This design was run with a modified .lib file in place of the original IHP SG13G2 PDK's. Gate delays, capacitances and power were changed (see the excerpt below), so these are not the results of the original IHP SG13G2. The PDK's .lef, .gds and wire RC files are unchanged.

===== src/rtl/mach_v_hazard_defs.sv =====
// Shared constants for the Mach-V hazard unit: opcode decode values, forward-select
// encodings and source-register activity helpers.
package mach_v_hazard_defs;

  localparam logic [6:0] JAL   = 7'b1101111;
  localparam logic [6:0] LUI   = 7'b0110111;
  localparam logic [6:0] AUIPC = 7'b0010111;
  localparam logic [6:0] LOAD  = 7'b0000011;
  localparam logic [6:0] OPIMM = 7'b0010011;
  localparam logic [6:0] JALR  = 7'b1100111;
  localparam logic [6:0] STORE = 7'b0100011;

  typedef enum logic [1:0] {
    FWD_RF = 2'b00,
    FWD_W  = 2'b01,
    FWD_M  = 2'b10
  } fwd_sel_e;

  function automatic logic rs1_active(input logic [6:0] opc);
    return !(opc == JAL || opc == LUI || opc == AUIPC);
  endfunction

  function automatic logic rs2_active(input logic [6:0] opc);
    return rs1_active(opc) &&
           !(opc == LOAD || opc == OPIMM || opc == JALR || opc == STORE);
  endfunction

endpackage


===== src/rtl/hazard_mc_fifo.sv =====
// In-order tag FIFO for outstanding multi-cycle ops: destination tags, occupancy
// count, full/empty flags and the head tag (forced to 0 while empty).
module hazard_mc_fifo #(
  parameter int AW    = 5,
  parameter int DEPTH = 2,
  localparam int PW   = (DEPTH > 1) ? $clog2(DEPTH) : 1,
  localparam int CW   = $clog2(DEPTH + 1)
) (
  input  logic          clk,
  input  logic          rst_n,
  input  logic          push_i,
  input  logic [AW-1:0] push_tag_i,
  input  logic          pop_i,
  output logic [AW-1:0] head_o,
  output logic [CW-1:0] count_o,
  output logic          full_o,
  output logic          empty_o
);

  logic [AW-1:0] mem_q [DEPTH];
  logic [PW-1:0] wr_ptr_q, rd_ptr_q;
  logic [CW-1:0] count_q;

  function automatic logic [PW-1:0] ptr_inc(input logic [PW-1:0] ptr);
    return (ptr == PW'(DEPTH - 1)) ? '0 : ptr + PW'(1);
  endfunction

  // NOTE: sequential state uses non-blocking assignments so every register
  // samples the pre-edge values regardless of statement order.
  always_ff @(posedge clk) begin
    if (!rst_n) begin
      wr_ptr_q <= '0;
      rd_ptr_q <= '0;
      count_q  <= '0;
    end else begin
      if (push_i) wr_ptr_q <= ptr_inc(wr_ptr_q);
      if (pop_i)  rd_ptr_q <= ptr_inc(rd_ptr_q);
      if (push_i && !pop_i)      count_q <= count_q + CW'(1);
      else if (pop_i && !push_i) count_q <= count_q - CW'(1);
    end
  end

  // NOTE: tag storage is deliberately left unreset; empty_o masks the head,
  // and a reset-free array maps onto plain storage.
  always_ff @(posedge clk) begin
    if (push_i) mem_q[wr_ptr_q] <= push_tag_i;
  end

  assign count_o = count_q;
  assign full_o  = (count_q == CW'(DEPTH));
  assign empty_o = (count_q == '0);
  assign head_o  = empty_o ? '0 : mem_q[rd_ptr_q];

endmodule


===== src/rtl/hazard_scoreboard.sv =====
// Mach-V hazard unit: M/W forwarding, load-use stall, mispredict flush and a
// multi-cycle scoreboard. Optional perf counters under HAZARD_PERF_CNT_EN.
module hazard_scoreboard
  import mach_v_hazard_defs::*;
#(
  parameter int REG_AW      = 5,
  parameter int MC_DEPTH    = 2,
  parameter int LOAD_STAGES = 1
) (
  input  logic              CLK,
  input  logic              RESETn,
  input  logic [REG_AW-1:0] rs1D,
  input  logic [REG_AW-1:0] rs2D,
  input  logic [REG_AW-1:0] rdD,
  input  logic [REG_AW-1:0] rs1E,
  input  logic [REG_AW-1:0] rs2E,
  input  logic [REG_AW-1:0] rdE,
  input  logic [REG_AW-1:0] rs2M,
  input  logic [REG_AW-1:0] rdM,
  input  logic [REG_AW-1:0] rdW,
  input  logic [6:0]        OpcodeD,
  input  logic              RegWriteM,
  input  logic              RegWriteW,
  input  logic              MemWriteM,
  input  logic              MemtoRegE,
  input  logic              MemtoRegW,
  input  logic              IsMCycleD,
  input  logic              IsMCycleE,
  input  logic              McDone,
  input  logic              BranchMispredictM,
  output logic [1:0]        ForwardAE,
  output logic [1:0]        ForwardBE,
  output logic              ForwardM,
  output logic              Forward1D,
  output logic              Forward2D,
  output logic [REG_AW-1:0] McWbRd,
  output logic              McFull,
  output logic              McEmpty,
  output logic              lwStall,
  output logic              sbStall,
  output logic              StallF,
  output logic              StallD,
  output logic              FlushD,
  output logic              FlushE,
  output logic              FlushM
`ifdef HAZARD_PERF_CNT_EN
  ,
  output logic [31:0]       PerfLwStall,
  output logic [31:0]       PerfSbStall,
  output logic [31:0]       PerfFlush
`endif
);

  localparam int NREG = 2 ** REG_AW;
  localparam int CW   = $clog2(MC_DEPTH + 1);

  logic rs1_act, rs2_act, m_wr, w_wr;
  assign rs1_act = rs1_active(OpcodeD);
  assign rs2_act = rs2_active(OpcodeD);
  assign m_wr    = RegWriteM && (rdM != '0);
  assign w_wr    = RegWriteW && (rdW != '0);

  assign ForwardAE = (m_wr && rdM == rs1E) ? FWD_M : (w_wr && rdW == rs1E) ? FWD_W : FWD_RF;
  assign ForwardBE = (m_wr && rdM == rs2E) ? FWD_M : (w_wr && rdW == rs2E) ? FWD_W : FWD_RF;
  assign ForwardM  = MemWriteM && MemtoRegW && (rs2M == rdW) && (rdW != '0);
  assign Forward1D = w_wr && (rdW == rs1D);
  assign Forward2D = w_wr && (rdW == rs2D);

  logic lw_e_hit, trk_hit;
  assign lw_e_hit = MemtoRegE && (rdE != '0) &&
                    ((rs1_act && rs1D == rdE) || (rs2_act && rs2D == rdE));

  // Deeper load pipes: remember loads that left E but cannot be forwarded yet.
  if (LOAD_STAGES > 1) begin : g_ld_trk
    logic              ld_v_q  [LOAD_STAGES-1];
    logic [REG_AW-1:0] ld_rd_q [LOAD_STAGES-1];

    always_ff @(posedge CLK) begin
      if (!RESETn) begin
        for (int i = 0; i < LOAD_STAGES - 1; i++) begin
          ld_v_q[i]  <= 1'b0;
          ld_rd_q[i] <= '0;
        end
      end else begin
        ld_v_q[0]  <= MemtoRegE && (rdE != '0) && !BranchMispredictM;
        ld_rd_q[0] <= rdE;
        for (int i = 1; i < LOAD_STAGES - 1; i++) begin
          ld_v_q[i]  <= ld_v_q[i-1];
          ld_rd_q[i] <= ld_rd_q[i-1];
        end
      end
    end

    // NOTE: every signal written here gets a default first, so no latch is inferred.
    always_comb begin
      trk_hit = 1'b0;
      for (int i = 0; i < LOAD_STAGES - 1; i++) begin
        if (ld_v_q[i] && ((rs1_act && rs1D == ld_rd_q[i]) || (rs2_act && rs2D == ld_rd_q[i])))
          trk_hit = 1'b1;
      end
    end
  end else begin : g_no_ld_trk
    assign trk_hit = 1'b0;
  end

  assign lwStall = lw_e_hit || trk_hit;

  logic          mc_issue, mc_pop;
  logic [CW-1:0] mc_count;
  logic [NREG-1:0] pend_q, pend_d;

  // Issue is not blocked by the D-side stall: the op in E is already committed.
  assign mc_issue = IsMCycleE && !BranchMispredictM && !McFull;
  assign mc_pop   = McDone && !McEmpty;

  hazard_mc_fifo #(.AW(REG_AW), .DEPTH(MC_DEPTH)) u_mc_fifo (
    .clk       (CLK),
    .rst_n     (RESETn),
    .push_i    (mc_issue),
    .push_tag_i(rdE),
    .pop_i     (mc_pop),
    .head_o    (McWbRd),
    .count_o   (mc_count),
    .full_o    (McFull),
    .empty_o   (McEmpty)
  );

  // Set after clear so a register retired and reissued in one cycle stays pending.
  always_comb begin
    pend_d = pend_q;
    if (mc_pop)   pend_d[McWbRd] = 1'b0;
    if (mc_issue) pend_d[rdE]    = 1'b1;
    pend_d[0] = 1'b0;
  end

  always_ff @(posedge CLK) begin
    if (!RESETn) pend_q <= '0;
    else         pend_q <= pend_d;
  end

  assign sbStall = (rs1_act && pend_q[rs1D]) || (rs2_act && pend_q[rs2D]) ||
                   ((rdD != '0) && pend_q[rdD]) ||
                   (IsMCycleD && (McFull || (mc_count == CW'(MC_DEPTH - 1) && IsMCycleE)));

  assign StallF = (lwStall || sbStall) && !BranchMispredictM;
  assign StallD = StallF;
  assign FlushE = lwStall || sbStall || BranchMispredictM;
  assign FlushD = BranchMispredictM;
  assign FlushM = BranchMispredictM;

  a_done_when_empty: assert property (@(posedge CLK) disable iff (!RESETn) !(McDone && McEmpty));

`ifdef HAZARD_PERF_CNT_EN
  logic [31:0] perf_lw_q, perf_sb_q, perf_fl_q;
  logic        bm_q;

  always_ff @(posedge CLK) begin
    if (!RESETn) begin
      perf_lw_q <= '0;
      perf_sb_q <= '0;
      perf_fl_q <= '0;
      bm_q      <= 1'b0;
    end else begin
      if (lwStall && perf_lw_q != '1) perf_lw_q <= perf_lw_q + 32'd1;
      if (sbStall && !lwStall && perf_sb_q != '1) perf_sb_q <= perf_sb_q + 32'd1;
      if (BranchMispredictM && !bm_q && perf_fl_q != '1) perf_fl_q <= perf_fl_q + 32'd1;
      bm_q <= BranchMispredictM;
    end
  end

  assign PerfLwStall = perf_lw_q;
  assign PerfSbStall = perf_sb_q;
  assign PerfFlush   = perf_fl_q;
`endif

endmodule


===== config.mk =====
export PLATFORM = ihp-sg13g2
export DESIGN_NAME = hazard_scoreboard
export DESIGN_NICKNAME = d
export VERILOG_FILES = /design/src/rtl/mach_v_hazard_defs.sv /design/src/rtl/hazard_mc_fifo.sv /design/src/rtl/hazard_scoreboard.sv
export SDC_FILE = /design/constraint.sdc
export NUM_CORES = 1
export LEC_CHECK = 0
export BUFFER_PORTS_ARGS = -buffer_cell sg13g2_buf_2
export CAP_MARGIN = 20
export CORE_MARGIN = 17
export CORE_UTILIZATION = 58
export DETAILED_ROUTE_END_ITERATION = 7
export LIB_FILES = /design/modified/sg13g2_stdcell_typ_1p20V_25C.lib
export PLACE_DENSITY_LB_ADDON = 0.1
export SLEW_MARGIN = 10
export SYNTH_ARGS = -nofsm -noshare
export SYNTH_HDL_FRONTEND = slang
export SYNTH_SLANG_ARGS = --single-unit

===== constraint.sdc =====
create_clock -name CLK -period 2.27 [get_ports CLK]
set_input_delay 0.454 -clock CLK [delete_from_list [all_inputs] [get_ports CLK]]
set_output_delay 0.454 -clock CLK [all_outputs]
set_load 0.03 [all_outputs]

===== ihp-sg13g2_excerpts/config.mk =====
# Excerpt of ihp-sg13g2/config.mk
# The design's config.mk overrides what is set with ?=.
export DONT_USE_CELLS += \
sg13g2_lgcp_1 \
sg13g2_sighold \
sg13g2_slgcp_1 \
sg13g2_dfrbp_2
export MIN_ROUTING_LAYER    ?= Metal2
export MAX_ROUTING_LAYER    ?= Metal5

===== ihp-sg13g2_excerpts/tech.lef =====
# Excerpt of ihp-sg13g2/lef/sg13g2_tech.lef
LAYER Metal2
  TYPE ROUTING ;
  DIRECTION VERTICAL ;
  PITCH 0.48 ;
  WIDTH 0.20 ;
END Metal2
LAYER Metal3
  TYPE ROUTING ;
  DIRECTION HORIZONTAL ;
  PITCH 0.42 ;
  WIDTH 0.20 ;
END Metal3
LAYER Metal4
  TYPE ROUTING ;
  DIRECTION VERTICAL ;
  PITCH 0.48 ;
  WIDTH 0.20 ;
END Metal4
LAYER Metal5
  TYPE ROUTING ;
  DIRECTION HORIZONTAL ;
  PITCH 0.42 ;
  WIDTH 0.20 ;
END Metal5
# Excerpt of ihp-sg13g2/lef/sg13g2_stdcell.lef
SITE CoreSite
  CLASS CORE ;
  SIZE 0.48 BY 3.78 ;
END CoreSite

===== ihp-sg13g2_excerpts/setRC.tcl =====
# Excerpt of ihp-sg13g2/setRC.tcl
# kohm/um and pF/um, for estimates until the routed wires are extracted.
set_layer_rc -layer Metal2 -resistance 2.53519E-03 -capacitance 1.69121E-04
set_layer_rc -layer Metal3 -resistance 1.54329E-03 -capacitance 1.82832E-04
set_layer_rc -layer Metal4 -resistance 6.31424E-04 -capacitance 1.66454E-04
set_layer_rc -layer Metal5 -resistance 6.84051E-04 -capacitance 8.57431E-05
set_wire_rc -signal -resistance 2.07259E-03 -capacitance 1.73072E-04
set_wire_rc -clock -resistance 2.48603E-03 -capacitance 1.44812E-04

===== ihp-sg13g2_excerpts/modified/cells.lib =====
/* modified .lib: these are not the original PDK's values */
/* Excerpt of the modified library that the flow read. It holds, for a selection of cell families,
   the type with the most instances after synthesis. Some cells of the worst setup path after
   synthesis are included. Delay tables are given for some arcs of that path, cut to the rows and
   columns near its slews and loads. Of an arc's conditions, only those that set its delay on the
   path are kept. The other tables are samples, cut to their first index points. Other cells,
   attributes and tables are omitted. */
/* /design/modified/sg13g2_stdcell_typ_1p20V_25C.lib (modified) */
library (sg13g2_stdcell_typ_1p20V_25C) {
  delay_model : table_lookup;
  capacitive_load_unit (1,pf);
  leakage_power_unit : "1pW";
  time_unit : "1ns";
  voltage_unit : "1V";
  input_threshold_pct_fall : 50;
  input_threshold_pct_rise : 50;
  nom_voltage : 1.2;
  output_threshold_pct_fall : 50;
  output_threshold_pct_rise : 50;
  slew_lower_threshold_pct_fall : 20;
  slew_lower_threshold_pct_rise : 20;
  slew_upper_threshold_pct_fall : 80;
  slew_upper_threshold_pct_rise : 80;
  power_lut_template (POWER_7x7ds1) {
    variable_1 : input_transition_time;
    variable_2 : total_output_net_capacitance;
  }
  lu_table_template (TIMING_DELAY_7x7ds1) {
    variable_1 : input_net_transition;
    variable_2 : total_output_net_capacitance;
  }
  power_lut_template (passive_POWER_7x1ds1) {
    variable_1 : input_transition_time;
  }
  cell (sg13g2_a21oi_1) {
    area : 9.072;
    pin (Y) {
      direction : "output";
      function : "!((A1*A2)+B1)";
      timing () {
        related_pin : "A2";
        timing_sense : negative_unate;
        timing_type : combinational;
        cell_rise (TIMING_DELAY_7x7ds1) {
          index_1 ("0.0966, 0.174");
          index_2 ("0.001, 0.0234, 0.039, 0.0648");
          values ( \
            "0.0922682, 0.243797, 0.344239, 0.510029", \
            "0.111151, 0.274698, 0.376107, 0.542084" \
          );
        }
      }
    }
    pin (A1) {
      direction : "input";
      capacitance : 0.00313448;
    }
    pin (A2) {
      direction : "input";
      capacitance : 0.00317147;
    }
    pin (B1) {
      direction : "input";
      capacitance : 0.00299342;
    }
  }
  cell (sg13g2_a221oi_1) {
    area : 14.5152;
    pin (Y) {
      direction : "output";
      function : "!((A1*A2)+(B1*B2)+C1)";
      timing () {
        related_pin : "B2";
        timing_sense : negative_unate;
        timing_type : combinational;
        when : "(A1 * !A2 * B1 * !C1)";
        cell_rise (TIMING_DELAY_7x7ds1) {
          index_1 ("0.0186, 0.0966");
          index_2 ("0.0234, 0.039");
          values ( \
            "0.340659, 0.49301", \
            "0.374725, 0.527445" \
          );
        }
      }
    }
    pin (A1) {
      direction : "input";
      capacitance : 0.00308521;
    }
    pin (A2) {
      direction : "input";
      capacitance : 0.00312257;
    }
    pin (B1) {
      direction : "input";
      capacitance : 0.00304151;
    }
    pin (B2) {
      direction : "input";
      capacitance : 0.00314141;
    }
    pin (C1) {
      direction : "input";
      capacitance : 0.00297014;
    }
  }
  cell (sg13g2_a22oi_1) {
    area : 10.8486;
    cell_leakage_power : 76.3758;
    pin (Y) {
      direction : "output";
      function : "!((A1*A2)+(B1*B2))";
    }
    pin (A1) {
      direction : "input";
      capacitance : 0.00322775;
    }
    pin (A2) {
      direction : "input";
      capacitance : 0.00321952;
    }
    pin (B1) {
      direction : "input";
      capacitance : 0.00315938;
    }
    pin (B2) {
      direction : "input";
      capacitance : 0.00313601;
    }
  }
  cell (sg13g2_and2_1) {
    area : 9.072;
    cell_leakage_power : 107.336;
    pin (X) {
      direction : "output";
      function : "(A*B)";
      timing () {
        related_pin : "A";
        timing_sense : positive_unate;
        timing_type : combinational;
        cell_rise (TIMING_DELAY_7x7ds1) {
          index_1 ("0.0186, 0.0966, 0.174");
          index_2 ("0.001, 0.0234, 0.039");
          values ( \
            "0.079557, 0.162098, 0.214542", \
            "0.118185, 0.201894, 0.254246", \
            "0.143533, 0.228234, 0.280858" \
          );
        }
      }
    }
    pin (A) {
      direction : "input";
      capacitance : 0.00200862;
    }
    pin (B) {
      direction : "input";
      capacitance : 0.00200353;
    }
  }
  cell (sg13g2_buf_1) {
    area : 7.2576;
    pin (X) {
      direction : "output";
      function : "A";
      timing () {
        related_pin : "A";
        timing_sense : positive_unate;
        timing_type : combinational;
        cell_rise (TIMING_DELAY_7x7ds1) {
          index_1 ("0.174, 0.3294");
          index_2 ("0.0234, 0.039, 0.0648");
          values ( \
            "0.256168, 0.321515, 0.429419", \
            "0.304056, 0.369279, 0.476695" \
          );
        }
      }
    }
    pin (A) {
      direction : "input";
      capacitance : 0.00172018;
    }
  }
  cell (sg13g2_buf_2) {
    area : 9.072;
    cell_leakage_power : 79.8798;
    pin (X) {
      direction : "output";
      function : "A";
    }
    pin (A) {
      direction : "input";
      capacitance : 0.00199064;
    }
  }
  cell (sg13g2_dfrbpq_1) {
    area : 48.9888;
    cell_leakage_power : 444.149;
    pin (Q) {
      direction : "output";
      function : "IQ";
      timing () {
        related_pin : "CLK";
        timing_sense : non_unate;
        timing_type : rising_edge;
        cell_rise (TIMING_DELAY_7x7ds1) {
          index_1 ("0.0186, 0.0966");
          index_2 ("0.001, 0.0234");
          values ( \
            "0.286051, 0.405447", \
            "0.354806, 0.475255" \
          );
        }
      }
    }
    pin (CLK) {
      direction : "input";
      capacitance : 0.00210496;
      internal_power () {
        rise_power (passive_POWER_7x1ds1) {
          index_1 ("0.0186, 0.0966, 0.174");
          values ( \
            "0.0106049, 0.0102341, 0.0102594" \
          );
        }
      }
    }
    pin (D) {
      direction : "input";
      capacitance : 0.00107891;
    }
    pin (RESET_B) {
      direction : "input";
      capacitance : 0.00386586;
    }
    ff (IQ,IQN) {
      clear : "RESET_B'";
      clocked_on : "CLK";
      next_state : "D";
    }
  }
  cell (sg13g2_inv_1) {
    area : 5.4432;
    cell_leakage_power : 42.2121;
    pin (Y) {
      direction : "output";
      function : "!(A)";
      timing () {
        related_pin : "A";
        timing_sense : negative_unate;
        timing_type : combinational;
        cell_rise (TIMING_DELAY_7x7ds1) {
          index_1 ("0.0186, 0.0966, 0.174");
          index_2 ("0.001, 0.0234, 0.039");
          values ( \
            "0.0217986, 0.0899907, 0.135825", \
            "0.0422234, 0.135022, 0.182683", \
            "0.0524269, 0.170692, 0.223911" \
          );
        }
      }
    }
    pin (A) {
      direction : "input";
      capacitance : 0.00235131;
    }
  }
  cell (sg13g2_mux2_1) {
    area : 18.144;
    cell_leakage_power : 98.5356;
    pin (X) {
      direction : "output";
      function : "(!S*A0)+(S*A1)";
      timing () {
        related_pin : "A0";
        timing_sense : positive_unate;
        timing_type : combinational;
        cell_rise (TIMING_DELAY_7x7ds1) {
          index_1 ("0.0186, 0.0966");
          index_2 ("0.001, 0.0234");
          values ( \
            "0.0839835, 0.159055", \
            "0.121735, 0.19716" \
          );
        }
      }
      internal_power () {
        related_pin : "S";
        rise_power (POWER_7x7ds1) {
          index_1 ("0.0186, 0.0966");
          index_2 ("0.001, 0.0234, 0.039");
          values ( \
            "0.00880447, 0.00917365, 0.00920032", \
            "0.00871587, 0.00906633, 0.00912298" \
          );
        }
      }
    }
    pin (A0) {
      direction : "input";
      capacitance : 0.00205761;
    }
    pin (A1) {
      direction : "input";
      capacitance : 0.00213461;
    }
    pin (S) {
      direction : "input";
      capacitance : 0.00373723;
    }
  }
  cell (sg13g2_nand2_1) {
    area : 7.2576;
    cell_leakage_power : 47.9349;
    pin (Y) {
      direction : "output";
      function : "!(A*B)";
    }
    pin (A) {
      direction : "input";
      capacitance : 0.00239532;
    }
    pin (B) {
      direction : "input";
      capacitance : 0.00247184;
    }
  }
  cell (sg13g2_nand4_1) {
    area : 10.8864;
    pin (Y) {
      direction : "output";
      function : "!(A*B*C*D)";
      timing () {
        related_pin : "B";
        timing_sense : negative_unate;
        timing_type : combinational;
        cell_fall (TIMING_DELAY_7x7ds1) {
          index_1 ("0.0186, 0.0966");
          index_2 ("0.001, 0.0234");
          values ( \
            "0.0697987, 0.244214", \
            "0.0951624, 0.2756" \
          );
        }
      }
    }
    pin (A) {
      direction : "input";
      capacitance : 0.00238295;
    }
    pin (B) {
      direction : "input";
      capacitance : 0.00249858;
    }
    pin (C) {
      direction : "input";
      capacitance : 0.00251413;
    }
    pin (D) {
      direction : "input";
      capacitance : 0.00248945;
    }
  }
  cell (sg13g2_nor2b_1) {
    area : 9.072;
    cell_leakage_power : 110.719;
    pin (Y) {
      direction : "output";
      function : "!(A+!B_N)";
    }
    pin (A) {
      direction : "input";
      capacitance : 0.00263113;
    }
    pin (B_N) {
      direction : "input";
      capacitance : 0.00203934;
    }
  }
  cell (sg13g2_nor3_1) {
    area : 9.072;
    pin (Y) {
      direction : "output";
      function : "!(A+B+C)";
      timing () {
        related_pin : "A";
        timing_sense : negative_unate;
        timing_type : combinational;
        cell_rise (TIMING_DELAY_7x7ds1) {
          index_1 ("0.0186, 0.0966");
          index_2 ("0.001, 0.0234, 0.039");
          values ( \
            "0.0759989, 0.272846, 0.408021", \
            "0.101317, 0.299954, 0.435552" \
          );
        }
      }
    }
    pin (A) {
      direction : "input";
      capacitance : 0.00270988;
    }
    pin (B) {
      direction : "input";
      capacitance : 0.00272003;
    }
    pin (C) {
      direction : "input";
      capacitance : 0.00260888;
    }
  }
  cell (sg13g2_nor4_1) {
    area : 10.8864;
    pin (Y) {
      direction : "output";
      function : "!(A+B+C+D)";
      timing () {
        related_pin : "D";
        timing_sense : negative_unate;
        timing_type : combinational;
        cell_fall (TIMING_DELAY_7x7ds1) {
          index_1 ("0.3294, 0.6408");
          index_2 ("0.001, 0.0234");
          values ( \
            "0.0808604, 0.209533", \
            "0.101195, 0.285415" \
          );
        }
      }
    }
    pin (A) {
      direction : "input";
      capacitance : 0.00268807;
    }
    pin (B) {
      direction : "input";
      capacitance : 0.0027027;
    }
    pin (C) {
      direction : "input";
      capacitance : 0.0026751;
    }
    pin (D) {
      direction : "input";
      capacitance : 0.00254933;
    }
  }
  cell (sg13g2_o21ai_1) {
    area : 9.072;
    cell_leakage_power : 73.4512;
    pin (Y) {
      direction : "output";
      function : "!((A1+A2)*B1)";
      timing () {
        related_pin : "A1";
        timing_sense : negative_unate;
        timing_type : combinational;
        cell_rise (TIMING_DELAY_7x7ds1) {
          index_1 ("0.0186, 0.0966");
          index_2 ("0.001, 0.0234");
          values ( \
            "0.0808782, 0.270589", \
            "0.115371, 0.309799" \
          );
        }
      }
    }
    pin (A1) {
      direction : "input";
      capacitance : 0.00374242;
    }
    pin (A2) {
      direction : "input";
      capacitance : 0.00370807;
    }
    pin (B1) {
      direction : "input";
      capacitance : 0.00356269;
    }
  }
  cell (sg13g2_or4_1) {
    area : 14.5152;
    cell_leakage_power : 90.5996;
    pin (X) {
      direction : "output";
      function : "(A+B+C+D)";
      timing () {
        related_pin : "A";
        timing_sense : positive_unate;
        timing_type : combinational;
        cell_rise (TIMING_DELAY_7x7ds1) {
          index_1 ("0.0186, 0.0966");
          index_2 ("0.001, 0.0234, 0.039");
          values ( \
            "0.122941, 0.249688, 0.330104", \
            "0.201347, 0.327815, 0.408259" \
          );
        }
      }
    }
    pin (A) {
      direction : "input";
      capacitance : 0.00295015;
    }
    pin (B) {
      direction : "input";
      capacitance : 0.00284675;
    }
    pin (C) {
      direction : "input";
      capacitance : 0.0028094;
    }
    pin (D) {
      direction : "input";
      capacitance : 0.00271581;
    }
  }
  cell (sg13g2_tiehi) {
    area : 7.2576;
    cell_leakage_power : 42.9689;
    pin (L_HI) {
      direction : "output";
      function : "1";
    }
  }
  cell (sg13g2_xor2_1) {
    area : 14.5152;
    cell_leakage_power : 77.6231;
    pin (X) {
      direction : "output";
      function : "(A^B)";
      timing () {
        related_pin : "A";
        timing_sense : positive_unate;
        timing_type : combinational;
        when : "!B";
        cell_fall (TIMING_DELAY_7x7ds1) {
          index_1 ("0.0186, 0.0966");
          index_2 ("0.001, 0.0234");
          values ( \
            "0.157782, 0.268542", \
            "0.209848, 0.322432" \
          );
        }
      }
      internal_power () {
        related_pin : "B";
        rise_power (POWER_7x7ds1) {
          index_1 ("0.0186, 0.0966, 0.174");
          index_2 ("0.001, 0.0234");
          values ( \
            "0.00994488, 0.0093589", \
            "0.0089696, 0.00889191", \
            "0.00875177, 0.00878141" \
          );
        }
      }
    }
    pin (A) {
      direction : "input";
      capacitance : 0.00649216;
    }
    pin (B) {
      direction : "input";
      capacitance : 0.00580324;
    }
  }
}

Results with the modified .lib:
Yosys cells after proc, flatten, opt, wreduce, memory -nomap -nowiden
Memory sizes are Yosys's and may differ from the RTL's. A register that Yosys moved wholly into a read port is not among the register bits.
Cells that the tools add are included.
{ "totals": {"in_bits": 63, "register_bits": 36, "n_memories": 1, "ramBits": 10} }
{ "classes": {"bitwise_logic": 3, "add_sub_neg": 4, "magnitude_cmp": 7, "mux": 25, "eq_ne": 18, "n_reduce_logical": 54} }
{ "mem_list": {"columns": ["name", "words", "width", "rd", "rd_ports_with_merged_regs", "wr", "line", "rtl"], "rows": [
  ["u_mc_fifo.mem_q", 2, 5, 1, 1, 1, "hazard_mc_fifo.sv:20", "logic [AW-1:0] mem_q [DEPTH];"]
]} }
{ "op_table": {"columns": ["cell", "n"], "rows": [
  ["$mux W32", 2],
  ["$eq A5 B5 Y1", 9],
  ["$and A32 B32 Y32", 1],
  ["$not A32 Y32", 1],
  ["$or A32 B32 Y32", 1],
  ["$lt A5 B6 Y1 const B", 5],
  ["$logic_and A1 B1 Y1", 29],
  ["$reduce_bool A5 Y1", 4],
  ["$bmux W1 S5", 3],
  ["$eq A7 B5 Y1 const B", 2],
  ["$eq A7 B6 Y1 const B", 2],
  ["$eq A7 B7 Y1 const B", 2],
  ["$mux W1", 13],
  ["$logic_or A1 B1 Y1", 12],
  ["$demux W1 S5", 2],
  ["$ge A5 B1 Y1 const B", 2],
  ["$mux W2", 4],
  ["$eq A7 B2 Y1 const B", 1],
  ["$logic_not A1 Y1", 7],
  ["$mux W5", 1],
  ["$add A1 B1 Y1 const B", 2],
  ["$add A2 B1 Y2 const B", 1],
  ["$eq A2 B1 Y1 const B", 1],
  ["$eq A2 B2 Y1 const B", 1],
  ["other kinds (3)", 3]
]} }

Depth between registers and ports, before layout
{ "depth": {"depth_word": 12, "ltp_mapped": 10, "mapped_depth_nobuf": 7} }

By module
A second synthesis with hierarchy kept.
{ "unflattened": {"cells_unflattened": 470, "area_unflattened_um2": 7174.6} }
{ "by_module_without_submodules": {"columns": ["mod", "seq_area_each_um2", "area_per_inst_um2", "n_inst", "cells_each"], "rows": [
  ["hazard_scoreboard", 1518.7, 5920.9, 1, 409],
  ["hazard_mc_fifo", 734.8, 1253.7, 1, 61]
]} }

Worst setup path after synthesis
No wires, ideal clock.
{ "synth_path": {"kind": "input to output", "startpoint": "in rdE[3]", "endpoint": "out StallF", "required_time_ns": 1.816, "cell_stages": 8, "arrival_ns": 2.238, "path_buffers": 2, "setup_slack_ns": -0.422, "cell_sequence": "buf_2 > xor2_1 > nor3_1 > nand4_1 > a221oi_1 > nor4_1 > a21oi_1 > buf_1"} }
{ "synth_between": {"elab_chain_len": 6} }
{ "synth_rtl": {"columns": ["item", "line", "rtl"], "rows": [
  ["start, declared", "hazard_scoreboard.sv:17", "input logic [REG_AW-1:0] rdE,"],
  ["$eq A5 B5 Y1", "hazard_scoreboard.sv:71", "((rs1_act && rs1D == rdE) || (rs2_act && rs2D == rdE));"],
  ["$logic_and A1 B1 Y1", "hazard_scoreboard.sv:71", null],
  ["$logic_or A1 B1 Y1", "hazard_scoreboard.sv:71", null],
  ["$logic_and A1 B1 Y1 *", "hazard_scoreboard.sv:70", "assign lw_e_hit = MemtoRegE && (rdE != '0) &&"],
  ["net lwStall", "hazard_scoreboard.sv:39", "output logic lwStall,"],
  ["$logic_or A1 B1 Y1 *", "hazard_scoreboard.sv:145", "assign StallF = (lwStall || sbStall) && !BranchMispredictM;"],
  ["$logic_and A1 B1 Y1 *", "hazard_scoreboard.sv:145", null],
  ["end, declared", "hazard_scoreboard.sv:41", "output logic StallF,"]
]} }
Mark *: on every way through the listed nets, which the timed path passes. The rest lies on a longest branch.

Worst setup path after layout
{ "layout_path": {"startpoint": "reg pend_q[6]", "endpoint": "out StallD"} }
{ "layout_between": {"elab_chain_len": 8} }
{ "layout_rtl": {"columns": ["item", "line", "rtl"], "rows": [
  ["start, declared", "hazard_scoreboard.sv:110", "logic [NREG-1:0] pend_q, pend_d;"],
  ["start signal, assigned", "hazard_scoreboard.sv:138", "else pend_q <= pend_d;"],
  ["$bmux W1 S5", "hazard_scoreboard.sv:141", "assign sbStall = (rs1_act && pend_q[rs1D]) || (rs2_act && pend_q[rs2D]) ||"],
  ["$mux W1 (implied by the code)", "hazard_scoreboard.sv:141", null],
  ["$logic_and A1 B1 Y1", "hazard_scoreboard.sv:141", null],
  ["$logic_or A1 B1 Y1", "hazard_scoreboard.sv:141", null],
  ["$logic_or A1 B1 Y1 *", "hazard_scoreboard.sv:141", null],
  ["$logic_or A1 B1 Y1 *", "hazard_scoreboard.sv:142", "((rdD != '0) && pend_q[rdD]) ||"],
  ["$logic_or A1 B1 Y1 *", "hazard_scoreboard.sv:145", null],
  ["$logic_and A1 B1 Y1 *", "hazard_scoreboard.sv:145", null],
  ["end, declared", "hazard_scoreboard.sv:42", "output logic StallD,"]
]} }
Every way passes the cells marked *; elsewhere a longest branch is shown, timed or not. The select of a mux whose other input is x is not followed.

Cells and area after synthesis, for the excerpt's cell types
{ "synth_cells_by_type": {"columns": ["cell", "n", "total_area_um2"], "rows": [
  ["nand2_1", 47, 341.1],
  ["dfrbpq_1", 46, 2253.5],
  ["nor2b_1", 41, 372.0],
  ["a22oi_1", 34, 368.9],
  ["xor2_1", 30, 435.5],
  ["mux2_1", 27, 489.9],
  ["nor3_1", 27, 244.9],
  ["buf_2", 18, 163.3],
  ["inv_1", 13, 70.8],
  ["o21ai_1", 12, 108.9],
  ["buf_1", 12, 87.1],
  ["nor4_1", 11, 119.8],
  ["a21oi_1", 8, 72.6],
  ["nand4_1", 7, 76.2],
  ["and2_1", 7, 63.5],
  ["a221oi_1", 6, 87.1],
  ["or4_1", 6, 87.1],
  ["tiehi", 1, 7.3],
  ["types not in the excerpt (19)", 100, 1662.0],
  ["all cells", 453, 7111.2]
]} }

Cell delays on the worst setup path before layout
No wires, ideal clock.
{ "synth_path_start": {"kind": "input to output", "input_arrival_ns": 0.4540} }
{ "synth_arcs": {"columns": ["cell", "arc", "edge_in_out", "input_transition_ns", "fanout", "load_pF", "cell_delay_ns"], "rows": [
  ["buf_2", "A -> X", "fall -> fall", 0.0000, 8, 0.0282, 0.1330],
  ["xor2_1", "A -> X", "fall -> fall", 0.0820, 1, 0.0028, 0.2088],
  ["nor3_1", "A -> Y", "fall -> rise", 0.0880, 1, 0.0026, 0.1125],
  ["nand4_1", "B -> Y", "rise -> fall", 0.0846, 1, 0.0031, 0.1079],
  ["a221oi_1", "B2 -> Y", "fall -> rise", 0.0773, 3, 0.0353, 0.4830],
  ["nor4_1", "D -> Y", "rise -> fall", 0.5556, 1, 0.0031, 0.1117],
  ["a21oi_1", "A2 -> Y", "fall -> rise", 0.1002, 2, 0.0317, 0.2990],
  ["buf_1", "A -> X", "rise -> rise", 0.3170, 1, 0.0300, 0.3278]
]} }
{ "synth_path_end": {"arrival_ns": 2.2377, "required_time_ns": 1.8160, "setup_slack_ns": -0.4217} }

Results with the modified .lib:
==> results.txt <==
tap cells: 0
failing checks: setup timing
pre-CTS WS: -0.236 ns
CTS Hold Bufs: 0
Pins Over Slew Limit: 0
DRC errors left: 0
final WL: 16,200 um
GP Congestion: 0.549
CTS tree: built
final setup margin: -0.224 ns
type of the most critical hold path: in2reg
die footprint: 20,900 sq um
Starting DRT DRC Count: 253
share of cells above drive strength 1: 22.9%
Routed Antenna Nets: 0
Die X: 145 um
Area Growth Syn to Fin: 20.7%
num rows: 28
# Max-Cap Violations: 0
vias in the first global route: 3,737
CP startpoint kind: flip-flop
Die Height: 145 um
overflow left after global routing: 0
YS warnings: 1
first-pass GRT wire length: 24,800 um
Worst R2R Setup Slack: 0.34 ns
Final HPWL DP: 12,800 um
Pre-antenna DRT Iters: 4
P_leak: 162 nW
core area: 11,700 sq um
Worst Tran Pin Value: 0.366 ns
Wirelength per Cell: 26.4 um
critical path arrival: 2.04 ns
Total Power: 1.87 mW
clk sinks: 46
via count: 3,762
crit path kind: reg2out
Critical Path RT: 1.82 ns
relative slew slack: 85.4%
largest net degree at the start of global routing: 9
DP Area: 8050 sq um
Post-synth top flop: dfrbpq_1
Yosys top cell by area: dfrbpq_1
Synth area leaders: dfrbpq_1 (32%), mux4_1 (8.0%), mux2_1 (6.9%), xor2_1 (6.1%), nor2b_1 (5.2%)
Clock Pin Slew Worst Setup and Hold Paths: 0.06 ns
H-tree depth: 3
CTS max path bufs: 2
IO Count: 84
Final Skew: 0.00745 ns
pins over their fanout limit: 0
mapped cell area: 7110 sq um
GRT Total Usage: 10.3%
cell area power density: 218 nW/um^2
Cells after Synth: 453
Initial Util: 60.9%
Util after Layout: 73.5%
I/O Buffers: 83
Root Buffer: buf_4
Crit. End Element: output pin
antenna diode count: 0
worst skew pair latency: 0.34 ns
nets: 679
post-synth top area share: 31.7%
initial antenna violation count: 0
post-route cell area: 8580 sq um
status: finished with violations
sequential element share of the synthesized area: 31.7%
maximum vdd drop: 4040 uV
vias per inst: 6.11
total CTS buffers: 9
Syn Area/Cell: 15.7 sq um
Synth Register Bits: 46
synth unique cells: 37
final hold vios: 0
period utilisation layout: 110%
Final setup viols: 4
RSZ-0062 raised after global routing: true
maximum clock rate: 0.401 GHz
min Tclk post-route: 2.49 ns
worst-path maximum fanout: 3
-- layer usage --
metal	routed length [um]	track usage, %
Metal2	8400	26.4
Metal4	836	0.613
Metal5	25	0
Metal3	6970	15.5
-- metrics by stage --
| step | std cells | setup TNS (ns) | hold WS [ns] |
|---|---|---|---|
| final | 616 | -0.745 | 0.378 |
| after global routing | 616 | -1.28 | 0.346 |
| after CTS | 608 | -0.661 | 0.356 |
| after detailed placement | 590 | -0.891 | 0.459 |
| after global placement | 590 | -0.630 | 0.453 |
| after floorplan | 498 | -0.161 | 0.434 |
-- report_power, final --
group          internal (mW)  total [mW]  switching, mW
logic                  0.249       0.437          0.187
registers               1.11        1.13         0.0187
clock network          0.151       0.302          0.151
total                   1.51        1.87          0.357
-- Yosys cell counts, types with 4 or more instances --
library cell  number
buf_1             12
nor3_2             4
inv_1             13
o21ai_1           12
a22oi_1           34
or4_1              6
xnor2_1           16
nand2_1           47
buf_8              8
buf_2             18
nor4_1            11
nor3_1            27
nand4_1            7
nand2b_1           9
xor2_1            30
mux2_1            27
and2_1             7
and3_1             4
buf_4              4
a21oi_1            8
dfrbpq_1          46
nor2b_1           41
a221oi_1           6
nor2_1            13
nand3_1            8
mux4_1            15
-- placed cells by master (no fill, tap or decap) --
cell      count
buf_2        80
buf_1        53
nand2_1      47
tiehi        46
nor2b_1      41
a22oi_1      34
xor2_1       30
mux2_1       27
nor3_1       27
dfrbpq_1     25
dfrbpq_2     21
xnor2_1      16
inv_1        15
mux4_1       15
buf_4        15
nor2_1       13
o21ai_1      12
nor4_1       11
nand2b_1      9
buf_8         9
nand3_1       8
a21oi_1       7
and2_1        7
nand4_1       7
or4_1         6
a221oi_1      6
and3_1        4
nor3_2        4
nand2_2       3
nand3b_1      3
inv_4         2
inv_2         2
a21oi_2       2
a21o_1        2
or2_1         2
buf_16        2
or2_2         1
and4_1        1
or3_1         1
-- path summary, 6_finish.rpt --
path | startpoint | cells past startpoint | endpoint
hold / removal | RESETn | 2 | pend_q[19]
hold reg to reg | u_mc_fifo.mem_q[1][2] | 2 | u_mc_fifo.mem_q[1][2]
setup / recovery | pend_q[6] | 8 | StallD
setup reg to reg | u_mc_fifo.count_o[0] | 8 | pend_q[18]
-- cell type report --
type                            instances  area [sq um]
Clock inverter                          2          10.9
Timing Repair Buffer                  150          1500
Inverter                               17           107
Clock buffer                            9           131
Sequential cell                        46          2290
Multi-Input combinational cell        346          4210
Fill cell                             566          3100
Tie cell                               46           334
-- sequential cells by signal, indices dropped and copies added, names as in the netlist, named ones only --
register,flops
pend_q,31
u_mc_fifo.count_o,2
u_mc_fifo.mem_q,10
u_mc_fifo.rd_ptr_q,1
u_mc_fifo.wr_ptr_q,1
-- critical path, cell delays in order, from the launching register on --
cell      delay (ns)
dfrbpq_2        0.38
buf_2           0.15
mux2_1          0.13
a221oi_1        0.17
a221oi_1        0.13
buf_2           0.19
nor4_1          0.23
a21oi_2         0.15
buf_8           0.17
-- kinds of logic (layout without fill, tap and decap cells) --
kind of cell           after synthesis  after routing  share of synthesized area (%)
XOR/XNOR                            46             46                           9.39
buffers and inverters               60            178                           9.13
AO/OA/AOI/OAI                       63             63                           9.52
AND/OR/NAND/NOR                    195            195                           25.2
flip-flops                          46             46                           31.7
multiplexers                        42             42                           14.9
other                                1             46                          0.102
-- repair_timing --
action,4_1_cts,5_1_grt
pin swaps,5,9
endpoints found under the setup margin,4,9
setup buffers,7,8
gates resized for setup,29,24
No activity file was read; power rests on OpenSTA's default activity.
